## config.mk

```make
export PLATFORM = asap7
export DESIGN_NAME = param_sync_fifo
export DESIGN_NICKNAME = d
export VERILOG_FILES = /design/src/rtl/param_sync_fifo.sv
export SDC_FILE = /design/constraint.sdc
export NUM_CORES = 1
export LEC_CHECK = 0
export BUFFER_PORTS_ARGS = -buffer_cell BUFx2_ASAP7_75t_R
export CAP_MARGIN = 20
export CORE_UTILIZATION = 57
export CORNER = WC
export CTS_BUF_LIST = BUFx8_ASAP7_75t_R
export CTS_CLUSTER_DIAMETER = 25
export DETAILED_ROUTE_END_ITERATION = 12
export PLACE_DENSITY = 0.86
export SKIP_LAST_GASP = 1
export SYNTH_ARGS = -nofsm -noshare
export SYNTH_HDL_FRONTEND = slang
export SYNTH_SLANG_ARGS = --single-unit
```

## constraint.sdc

```tcl
# times in ps, capacitances in fF
create_clock -name clk -period 454 [get_ports clk]
set_input_delay 22.7 -clock clk [delete_from_list [all_inputs] [get_ports clk]]
set_output_delay 22.7 -clock clk [all_outputs]
set_load 5 [all_outputs]
```

## src/rtl/param_sync_fifo.sv

```systemverilog
// Single-clock FIFO using all DEPTH entries via an extra pointer MSB.
// Adds fill count, almost flags, flush, sticky errors and show-ahead/registered read.
module param_sync_fifo #(
  parameter int WIDTH    = 8,
  parameter int DEPTH    = 16,
  parameter int AF_LEVEL = DEPTH - 2,
  parameter int AE_LEVEL = 2,
  parameter int FWFT     = 1
) (
  input  logic                     clk,
  input  logic                     resetb,
  input  logic                     flush,
  input  logic                     clr_err,
  input  logic [WIDTH-1:0]         din,
  input  logic                     wr_en,
  input  logic                     rd_en,
  output logic [WIDTH-1:0]         dout,
  output logic                     dout_valid,
  output logic                     full,
  output logic                     empty,
  output logic                     almost_full,
  output logic                     almost_empty,
  output logic [$clog2(DEPTH):0]   count,
  output logic                     overflow,
  output logic                     underflow
);

  localparam int AW = $clog2(DEPTH);
  localparam logic [AW:0] ONE  = (AW+1)'(1);
  localparam logic [AW:0] AF_L = (AW+1)'(AF_LEVEL);
  localparam logic [AW:0] AE_L = (AW+1)'(AE_LEVEL);

  logic [WIDTH-1:0] mem_q [DEPTH];

  logic [AW:0] wr_ptr_q, wr_ptr_d;
  logic [AW:0] rd_ptr_q, rd_ptr_d;
  logic [AW:0] count_q, count_d;
  logic        full_q, full_d;
  logic        empty_q, empty_d;
  logic        af_q, af_d;
  logic        ae_q, ae_d;
  logic        overflow_q, overflow_d;
  logic        underflow_q, underflow_d;

  logic          wr_acc, rd_acc;
  logic [AW-1:0] wr_idx, rd_idx;

  assign wr_idx = wr_ptr_q[AW-1:0];
  assign rd_idx = rd_ptr_q[AW-1:0];

  always_comb begin
    wr_acc   = wr_en & ~full_q & ~flush;
    rd_acc   = rd_en & ~empty_q & ~flush;
    wr_ptr_d = wr_ptr_q;
    rd_ptr_d = rd_ptr_q;
    count_d  = count_q;
    if (flush) begin
      wr_ptr_d = '0;
      rd_ptr_d = '0;
      count_d  = '0;
    end else begin
      if (wr_acc) wr_ptr_d = wr_ptr_q + ONE;
      if (rd_acc) rd_ptr_d = rd_ptr_q + ONE;
      case ({wr_acc, rd_acc})
        2'b10:   count_d = count_q + ONE;
        2'b01:   count_d = count_q - ONE;
        default: count_d = count_q;
      endcase
    end
    full_d  = (wr_ptr_d[AW] != rd_ptr_d[AW]) && (wr_ptr_d[AW-1:0] == rd_ptr_d[AW-1:0]);
    empty_d = (wr_ptr_d == rd_ptr_d);
    af_d    = (count_d >= AF_L);
    ae_d    = (count_d <= AE_L);
    // A set event in the same cycle as clr_err leaves the flag set.
    overflow_d  = (overflow_q  & ~clr_err) | (wr_en & full_q  & ~flush);
    underflow_d = (underflow_q & ~clr_err) | (rd_en & empty_q & ~flush);
  end

  always_ff @(posedge clk) begin
    if (!resetb) begin
      wr_ptr_q    <= '0;
      rd_ptr_q    <= '0;
      count_q     <= '0;
      full_q      <= 1'b0;
      empty_q     <= 1'b1;
      af_q        <= 1'b0;
      ae_q        <= 1'b1;
      overflow_q  <= 1'b0;
      underflow_q <= 1'b0;
    end else begin
      wr_ptr_q    <= wr_ptr_d;
      rd_ptr_q    <= rd_ptr_d;
      count_q     <= count_d;
      full_q      <= full_d;
      empty_q     <= empty_d;
      af_q        <= af_d;
      ae_q        <= ae_d;
      overflow_q  <= overflow_d;
      underflow_q <= underflow_d;
    end
  end

  always_ff @(posedge clk) begin
    if (resetb && wr_acc) mem_q[wr_idx] <= din;
  end

  if (FWFT != 0) begin : g_fwft
    // Zero while empty so dout reads 0 straight out of reset.
    assign dout_valid = ~empty_q;
    assign dout       = empty_q ? '0 : mem_q[rd_idx];
  end else begin : g_reg
    logic [WIDTH-1:0] dout_q, dout_d;
    logic             dout_valid_q, dout_valid_d;

    always_comb begin
      dout_d       = dout_q;
      dout_valid_d = rd_acc;
      if (rd_acc) dout_d = mem_q[rd_idx];
    end

    always_ff @(posedge clk) begin
      if (!resetb) begin
        dout_q       <= '0;
        dout_valid_q <= 1'b0;
      end else begin
        dout_q       <= dout_d;
        dout_valid_q <= dout_valid_d;
      end
    end

    assign dout       = dout_q;
    assign dout_valid = dout_valid_q;
  end

  assign count        = count_q;
  assign full         = full_q;
  assign empty        = empty_q;
  assign almost_full  = af_q;
  assign almost_empty = ae_q;
  assign overflow     = overflow_q;
  assign underflow    = underflow_q;

endmodule

```

==> run metrics, run 1 <==
Sw Share=24.5%; Netlist Area Pre-Place=around 110 sq um; Sw Pwr=0.155 mW; total die area=about 250 sq um; Rows=50; hold path cells=2; cell count of the worst reg-to-reg path=8; Pins Over Slew Limit=0; wire length on M2=between 700 and 800 microns; synthesis-stage register bit count=149; slew at the pin with the worst max-slew slack=136 ps; Die Width=15.7 microns; fillers=890; critical path arrival=521 ps; Post-Syn Instances=840; cell-internal power=~0.48 mW; global-route wire length before repair=3.22 mm; crit end category=output port; DR iter-0 viols=155; IO Count=34; adder-cell share of the synthesized area=0.191%; CTS tree=built; HP Class=primary input to flop; Final Routed Wirelength=a little over 2 mm; clock transition at the register clock pins on the worst setup and hold paths after CTS=24 ps; die height=15.7 microns; Root Buffer=BUFx8; Max Freq=roughly 1.8 GHz; detailed placement HPWL=1.38 mm; DRC viols=0; Worst Path Required=431 ps; endpoints failing setup=8; count of non-filler cells in the finished layout=996; n_diodes=0; RSZ-0062 raised after global routing=yes; Clock Sinks=149; CP Class=flop to output port; DR pass1 iterations=4; Min Clock Period, post-route=544 ps; Worst Setup Start Kind=flop; Worst Skew=~5.5 ps; Final Cycle Share=120%; VDD IR-drop max=2.31 mV; CTS buffer count=17; outcome=finished, violations left; Synthesis Warnings=1; wire per inst=2.06 microns; Slew Limit Headroom=roughly 57%; GP Congestion=0.568; Synth area leader=DFFHQNx1; Skew-Pair Late Insertion Delay=90 ps; htree depth=4; FFs w/ async S/R, synth=0%; Synth top area share=about two fifths; combinational family with the most area after synthesis=simple AND/OR/NAND/NOR gates; syn avg cell area=0.127 sq um; Tot Pwr=0.632 mW; Final nets=898; utilization after layout=64.0%; GRT overflow=0; Hold Vio Cnt, Final=0; core box area=184 sq um; power share of the clock group=36.5%; Top FF cell, synth=DFFHQNx1; failing checks=negative setup slack; Cell variety after synth=35; register area share after synthesis=40.7%; Power Density=~5400 nW/um^2; Final ANT Viol Nets=0; post-synthesis compound-gate area fraction=between 20% and 30%; Simple-Gate Fraction of Synth Area=about a quarter; starting density of the core=58.1%; Synth-to-Final Area Change=10.2%; post-placement cell count=between 900 and 1000; crit-path max FO=6; M3 WL post-DR=1.02 mm; Logic pwr share=11.2%; average vias per placed instance=approximately 7.3; post-synthesis xor/xnor area fraction=between 2 and 3%; vias in the first global route=6399; PortBufs=33; share of post-route cells with drive strength above 1=31.9%; Final WS setup=-90.2 ps; largest cells by area after synthesis=DFFHQNx1 (41%), AO21x1 (11%), NOR2x1 (8.8%); pin count of the biggest net entering global routing=36; maxcap violations=0; WL M4=227 microns; sequential share of power=~52%; GRT Total Usage=roughly 10%; leak pwr=approximately 1700 nW; Mapped Nets=855; via count=7266; clk buf depth=2
## worst paths after layout
| check | startpoint | to | slack [ps] |
|---|---|---|---|
| worst max-delay path | rd_ptr_q[0] | dout[2] | -90 |
| worst min-delay path | din[6] | mem_q[12][6] | 4 |
| worst max register to register | rd_ptr_q[0] | full | 10 |
| worst min register to register | mem_q[13][7] | mem_q[13][7] | 98 |
## worst max-delay path, stage by stage (launching register included)
cell      delay [ps]
DFFHQNx3         121
BUFx6f            47
BUFx12f           31
BUFx6f            25
OA211x2           47
OR3x1             56
AND3x1            32
OA21x2            37
BUFx6f            30
## logic make-up after synthesis
| logic type | count (synthesis) |
|---|---|
| simple gates | 280 |
| compound gates | 257 |
| flops | 149 |
| buf+inv | 136 |
| xor+xnor | 17 |
| fa+ha+maj | 1 |
## sequential cells by signal (all words and copies together) (netlist names)
name and flops:
almost_empty 1, wr_ptr_q 5, overflow 1, empty 1
almost_full 1, rd_ptr_q 5, mem_q 128, underflow 1
count 5, full 1
## metrics by stage
step / setup WS, ps / instance area [sq um] / setup TNS, ps / hold WS (ps)
detailed placement: -2.46 / 110 / -2.46 / 78.7
CTS: -97.8 / 117 / -714 / 2.89
floorplan: -32.4 / 107 / -68.1 / 35.4
global route: -99.5 / 118 / -785 / 0.607
global placement: 0.878 / 110 / 0 / 79.1
finish: -90.2 / 118 / -700 / 4.12
## per-layer routing
layer  vias up  part of all wire (%)  GRT usage (%)
M7           -                     0              0
M6           0                     0              0
M5           0                   2.5           2.68
M4          55                    11           2.39
M1        2870                     -              -
M3         457                    50           20.9
M2        3884                    36           24.5
## power by group through the flow
stage	logic [mW]	registers, mW	clock network [mW]
4_1_cts	0.0692	0.331	0.231
6_report	0.0706	0.331	0.231
3_5_place_dp	0.0658	0.341	0
2_1_floorplan	0.0548	0.341	0
3_3_place_gp	0.0653	0.341	0
5_1_grt	0.0736	0.331	0.241
## final cells by class
type / count / area [sq um] / area share (%)
flip-flops and latches: 149 / 43.5 / 37.0
well taps: 100 / 2.92 / 2.48
multi-input cells: 555 / 54.4 / 46.2
repair buffers: 85 / 9.23 / 7.85
inverters: 75 / 3.34 / 2.84
clock buffers: 18 / 3.15 / 2.68
clock inverters: 14 / 1.08 / 0.917
## cell usage after synthesis (2+ instances only)
master      n
DFFHQNx1  149
AO21x1    134
NOR2x1    107
INVx1      72
NAND2x1    72
OA211x2    60
OA21x2     44
BUFx2      38
AND2x2     26
AND3x1     25
OR3x1      23
BUFx3      13
OAI21x1    12
AND2x4     11
XNOR2x2    10
OR4x1       5
XOR2x2      5
BUFx6f      4
AO32x1      3
AOI21x1     3
BUFx12f     3
BUFx4f      3
INVx2       3
AND4x1      2
NOR2x2      2
NOR3x1      2
## repair_timing
action	CTS	global route
setup buffers	7	2
endpoints found under the setup margin	8	16
gates cloned	4	0
pin swaps	7	16
hold endpoints to repair	8	0
hold buffers	3	0
gates resized for setup	26	23
## layout by cell type, fill, tap and decap left out, drive strengths merged
master / instances
AND2: 37
AND3: 26
AND4: 3
AO21: 134
AO31: 1
AO32: 3
AOI21: 3
BUF: 103
DFFHQN: 149
FA: 1
INV: 89
NAND2: 73
NAND3: 1
NOR2: 109
NOR3: 2
OA21: 44
OA211: 60
OAI21: 12
OR3: 23
OR4: 5
OR5: 1
XNOR2: 11
XOR2: 6
Power figures use the tool's default switching activity.
==> run 2, diff against run 1 <==
==> constraint.sdc (replaced) <==
# times in ps, capacitances in fF
create_clock -name clk -period 454 [get_ports clk]
set_input_delay 22.7 -clock clk [delete_from_list [all_inputs] [get_ports clk]]
set_output_delay 22.7 -clock clk [all_outputs]
set_load 0.5 [all_outputs]
==> run 2 against run 1 <==
The flow still finishes with violations (negative setup slack). Highest routed layer unchanged. Non-clock buffer count increased by 5. Sequential cell count unchanged. Global-route usage increased by 0.22 points.
==> run metrics, run 2 (synthesis gave the netlist of run 1 again) <==
CTS buffer count=17; GRT Total Usage=a little over a tenth; DR iter-0 viols=228; Max Freq=1.86 GHz; maxcap violations=0; Worst Skew=8.48 ps; WL M4=roughly 260 microns; Final ANT Viol Nets=0; HP Class=primary input to flop; register area=about 44 sq um; Final WS setup=-83.6 ps; via count=7446; Root Buffer=BUFx8; crit-path max FO=12; total die area=246 sq um; clock transition at the register clock pins on the worst setup and hold paths after CTS=25 ps; Setup TNS=-702 ps; n_diodes=0; Tot Pwr=0.645 mW; GRT overflow=0; DRC viols=0; endpoints failing setup=10; VDD IR-drop max=1.80 mV; GP Congestion=roughly 0.56; Worst Path Required=431 ps; Largest register FFs=128; RSZ-0062 raised after global routing=yes; Rows=50; core box area=184 sq um; Synth-to-Final Area Change=10.5%; Power Density=5460 nW/um^2; utilization after layout=64.2%; outcome=finished, violations left; leak pwr=between 1500 and 2000 nW; vias in the first global route=6769; clk buf depth=2; CTS tree=built; IO Count=34; die height=~16 microns; post-placement cell count=947; htree depth=4; wire length on M2=around 770 microns; detailed placement HPWL=between 1 and 1.5 mm; Min Clock Period, post-route=538 ps; pin count of the biggest net entering global routing=30; wire per inst=2.16 microns; average vias per placed instance=7.44; DR pass1 iterations=4; Final nets=903; fillers=832; Hold Vio Cnt, Final=0; PortBufs=33; Slew Limit Headroom=59.6%; Worst Setup Start Kind=flop; commonest non-fill, non-tap cell in the layout=DFFHQNx1; most frequent cells in the layout=DFFHQNx1 (146), AO21x1 (134), NOR2x1 (107); Largest Register=mem_q; crit end category=output port; Clock Sinks=149; starting density of the core=around three fifths; global-route wire length before repair=3.32 mm; CP Class=flop to output port; share of post-route cells with drive strength above 1=32.4%; M3 WL post-DR=around 1.1 mm; Final Cycle Share=118%; count of non-filler cells in the finished layout=roughly 1000; Final Routed Wirelength=around 2.2 mm; slew at the pin with the worst max-slew slack=129 ps; failing checks=negative setup slack; Pins Over Slew Limit=0; pre-CTS setup slack=9.67 ps; multi-input logic area=54.4 sq um; Skew-Pair Late Insertion Delay=93 ps; critical path arrival=515 ps; Die Width=15.7 microns
-- run 2: worst paths after layout --
path / from / end / slack (ps) / depth (start not counted)
min reg2reg: mem_q[1][3] / mem_q[1][3] / 98 / 2
max reg2reg: rd_ptr_q[0] / full / -42 / 8
max: rd_ptr_q[0] / dout[7] / -84 / 8
min: flush / rd_ptr_q[0] / 2 / 4
-- run 2: area by class of cell --
class / count / area share, %
Clock inverter: 9 / 0.507
Tap cell: 100 / 2.47
Inverter: 75 / 2.83
Multi-Input combinational cell: 555 / 46.1
Clock buffer: 23 / 3.41
Timing Repair Buffer: 90 / 7.81
Sequential cell: 149 / 36.9
-- run 2: worst max-delay path, cell delays in order, from the launching register on --
cell	delay (ps)
DFFHQNx3	103
BUFx6f	43
BUFx12f	35
NAND2x1	13
OA211x2	58
OR3x1	46
OA211x2	57
OA21x2	37
BUFx2	28
-- run 2: power by group --
group          switching, mW  internal (mW)
registers            0.00754          0.323
logic                 0.0281         0.0369
clock network          0.109          0.138
-- run 2: metrics by stage --
| step | hold slack [ps] | area, sq um |
|---|---|---|
| 4_1_cts | 2.03 | 116 |
| 3_3_place_gp | 76.2 | 110 |
| 6_report | 1.76 | 118 |
| 3_5_place_dp | 78.2 | 110 |
| 5_1_grt | -1.13 | 118 |
| 2_1_floorplan | 35.4 | 107 |
-- run 2: routing by layer --
layer	track usage, %	vias to the layer above	share of wire, %
M7	0	-	0
M6	0	0	0
M5	2.80	0	2.1
M4	2.73	55	12
M3	21.6	501	50
M2	24.3	4008	36
M1	-	2882	-
-- run 2: what timing repair did --
item | in CTS | in global routing
pin swaps | 2 | 2
hold buffers | 4 | 0
setup buffers | 2 | 9
endpoints found under the setup margin | 8 | 10
gates cloned | 3 | 4
endpoints found under the hold margin | 13 | 0
gates resized for setup | 21 | 7
==> run 3, diff against run 2 <==
- HOLD_SLACK_MARGIN: default -> 5.0
==> run 3 against run 2 <==
The flow still finishes with violations (negative setup slack). Via count increased by 0.47%. Clock-buffer cell count unchanged. Cell area increased by 0.37%. Sequential share of layout area decreased by 0.14 points. Fmax about the same. Cell count increased by 0.60%. Non-clock buffer count increased by 6. Combinational power increased by 1%. Worst hold slack improved by 3.8 ps. Register-to-register slack about the same. Core utilization increased by 0.24 points. Critical path type unchanged. Largest cell class unchanged.
==> run metrics, run 3 (synthesis gave the netlist of run 1 again) <==
outcome=finished, violations left; failing checks=negative setup slack; Min Clock Period, post-route=538 ps; Hold Vio Cnt, Final=0; Tot Pwr=0.645 mW; Largest register FFs=128; PortBufs=33; critical path arrival=515 ps; wire per inst=between 2 and 2.5 microns; Die Width=15.7 microns; slew at the pin with the worst max-slew slack=129 ps; wire length on M2=763 microns; crit-path max FO=12; DR iter-0 viols=239; Final Routed Wirelength=2.16 mm; utilization after layout=between 60% and 70%; vias in the first global route=6779; Max Freq=1.86 GHz; grt peak-use layer=M2; via count=7481; fin area=around 120 sq um; pin count of the biggest net entering global routing=30; Pins Over Slew Limit=0; endpoints failing setup=10; GRT Total Usage=about a tenth; htree depth=4; post-placement cell count=947; Worst Skew=between 9 and 10 ps; HP Class=primary input to flop; commonest non-fill, non-tap cell in the layout=DFFHQNx1; n_diodes=0; global-route wire length before repair=between 3 and 4 mm; DR pass1 iterations=4; GRT overflow=0; Worst Path Required=431 ps; Power Density=5450 nW/um^2; register area=43.5 sq um; WL M4=267 microns; Final ANT Viol Nets=0; count of non-filler cells in the finished layout=1007; Root Buffer=BUFx8; average vias per placed instance=about 7.4; leak pwr=1680 nW; Synth-to-Final Area Change=10.9%; DRC viols=0; detailed placement HPWL=1.41 mm; fillers=836; routing usage on M3=21.7%; CP cell instances=BUFx6f -> BUFx12f -> NAND2x1 -> OA211x2 -> OR3x1 -> OA211x2 -> OA21x2 -> BUFx2; M4 Resource Use GR=approximately 2.7%; Worst Path Buf+Inv=3; share of post-route cells with drive strength above 1=between 30 and 40%; crit end category=output port; CP most frequent cell=OA211x2; VDD IR-drop max=roughly 1.8 mV; clock transition at the register clock pins on the worst setup and hold paths after CTS=~25 ps; CTS tree=built; total die area=246 sq um; Setup TNS=-706 ps; Final WS setup=-83.9 ps; M3 WL post-DR=1.09 mm; Post-Place Cell Area=110 sq um; core box area=between 150 and 200 sq um; IO Count=34; Largest Register=mem_q; Rows=50; Clock Sinks=149; M2 Resource Use GR=between 20% and 30%; GP Congestion=between 0.5 and 0.6; CP Class=flop to output port; CTS buffer count=17; maxcap violations=0; Final nets=roughly 910; Final Cycle Share=118%; die height=around 16 microns; most frequent cells in the layout=DFFHQNx1 (146), AO21x1 (134), NOR2x1 (107); Skew-Pair Late Insertion Delay=94 ps; Slowest cell on crit path=DFFHQNx3; worst stage delay on the critical path=103 ps; clk buf depth=2; Slew Limit Headroom=slightly below 60%; RSZ-0062 raised after global routing=yes; multi-input logic area=54.4 sq um; CP delay by family, top=compound AO/OA/AOI/OAI gates; Worst Setup Start Kind=flop; starting density of the core=58.1%
run 3: per-stage QoR:
stage	worst slack [ps]	hold WS (ps)
detailed placement	9.67	78.2
CTS	-74.8	5.16
floorplan	-7.40	35.4
finish	-83.9	5.57
global placement	16.7	76.2
global route	-93.7	5.51
run 3: final cells by class:
type	count	share of cell area, %
multi-input cells	555	45.9
flip-flops and latches	149	36.7
repair buffers	96	8.15
clock buffers	23	3.40
inverters	75	2.82
well taps	100	2.46
clock inverters	9	0.505
run 3: report_power, final:
part	internal, mW	total (mW)	leakage [nW]	switching [mW]
Sequential	0.323	0.331	469	0.00753
Clock	0.138	0.248	84.0	0.109
Combinational	0.0374	0.0668	1130	0.0282
Total	0.498	0.645	1680	0.145
run 3: final timing paths:
kind,startpoint,to,slack (ps),cells after the start
worst max-delay path,rd_ptr_q[0],dout[7],-84,8
worst min register to register,mem_q[1][3],mem_q[1][3],98,2
worst max register to register,rd_ptr_q[0],full,-42,8
worst min-delay path,din[3],mem_q[8][3],6,2
run 3: repair_timing:
| item | CTS | global route |
|---|---|---|
| resized for setup | 21 | 7 |
| setup endpoints to repair | 8 | 10 |
| hold endpoints to repair | 39 | 3 |
| pin swaps | 2 | 2 |
| setup buffers | 2 | 9 |
| gates cloned | 3 | 4 |
| hold buffers | 8 | 2 |
run 3: per-layer routing:
| metal | part of all wire [%] | up-vias |
|---|---|---|
| M1 | - | 2894 |
| M2 | 35 | 4004 |
| M3 | 50 | 526 |
| M4 | 12 | 57 |
| M5 | 1.9 | 0 |
| M6 | 0 | 0 |
| M7 | 0 | - |
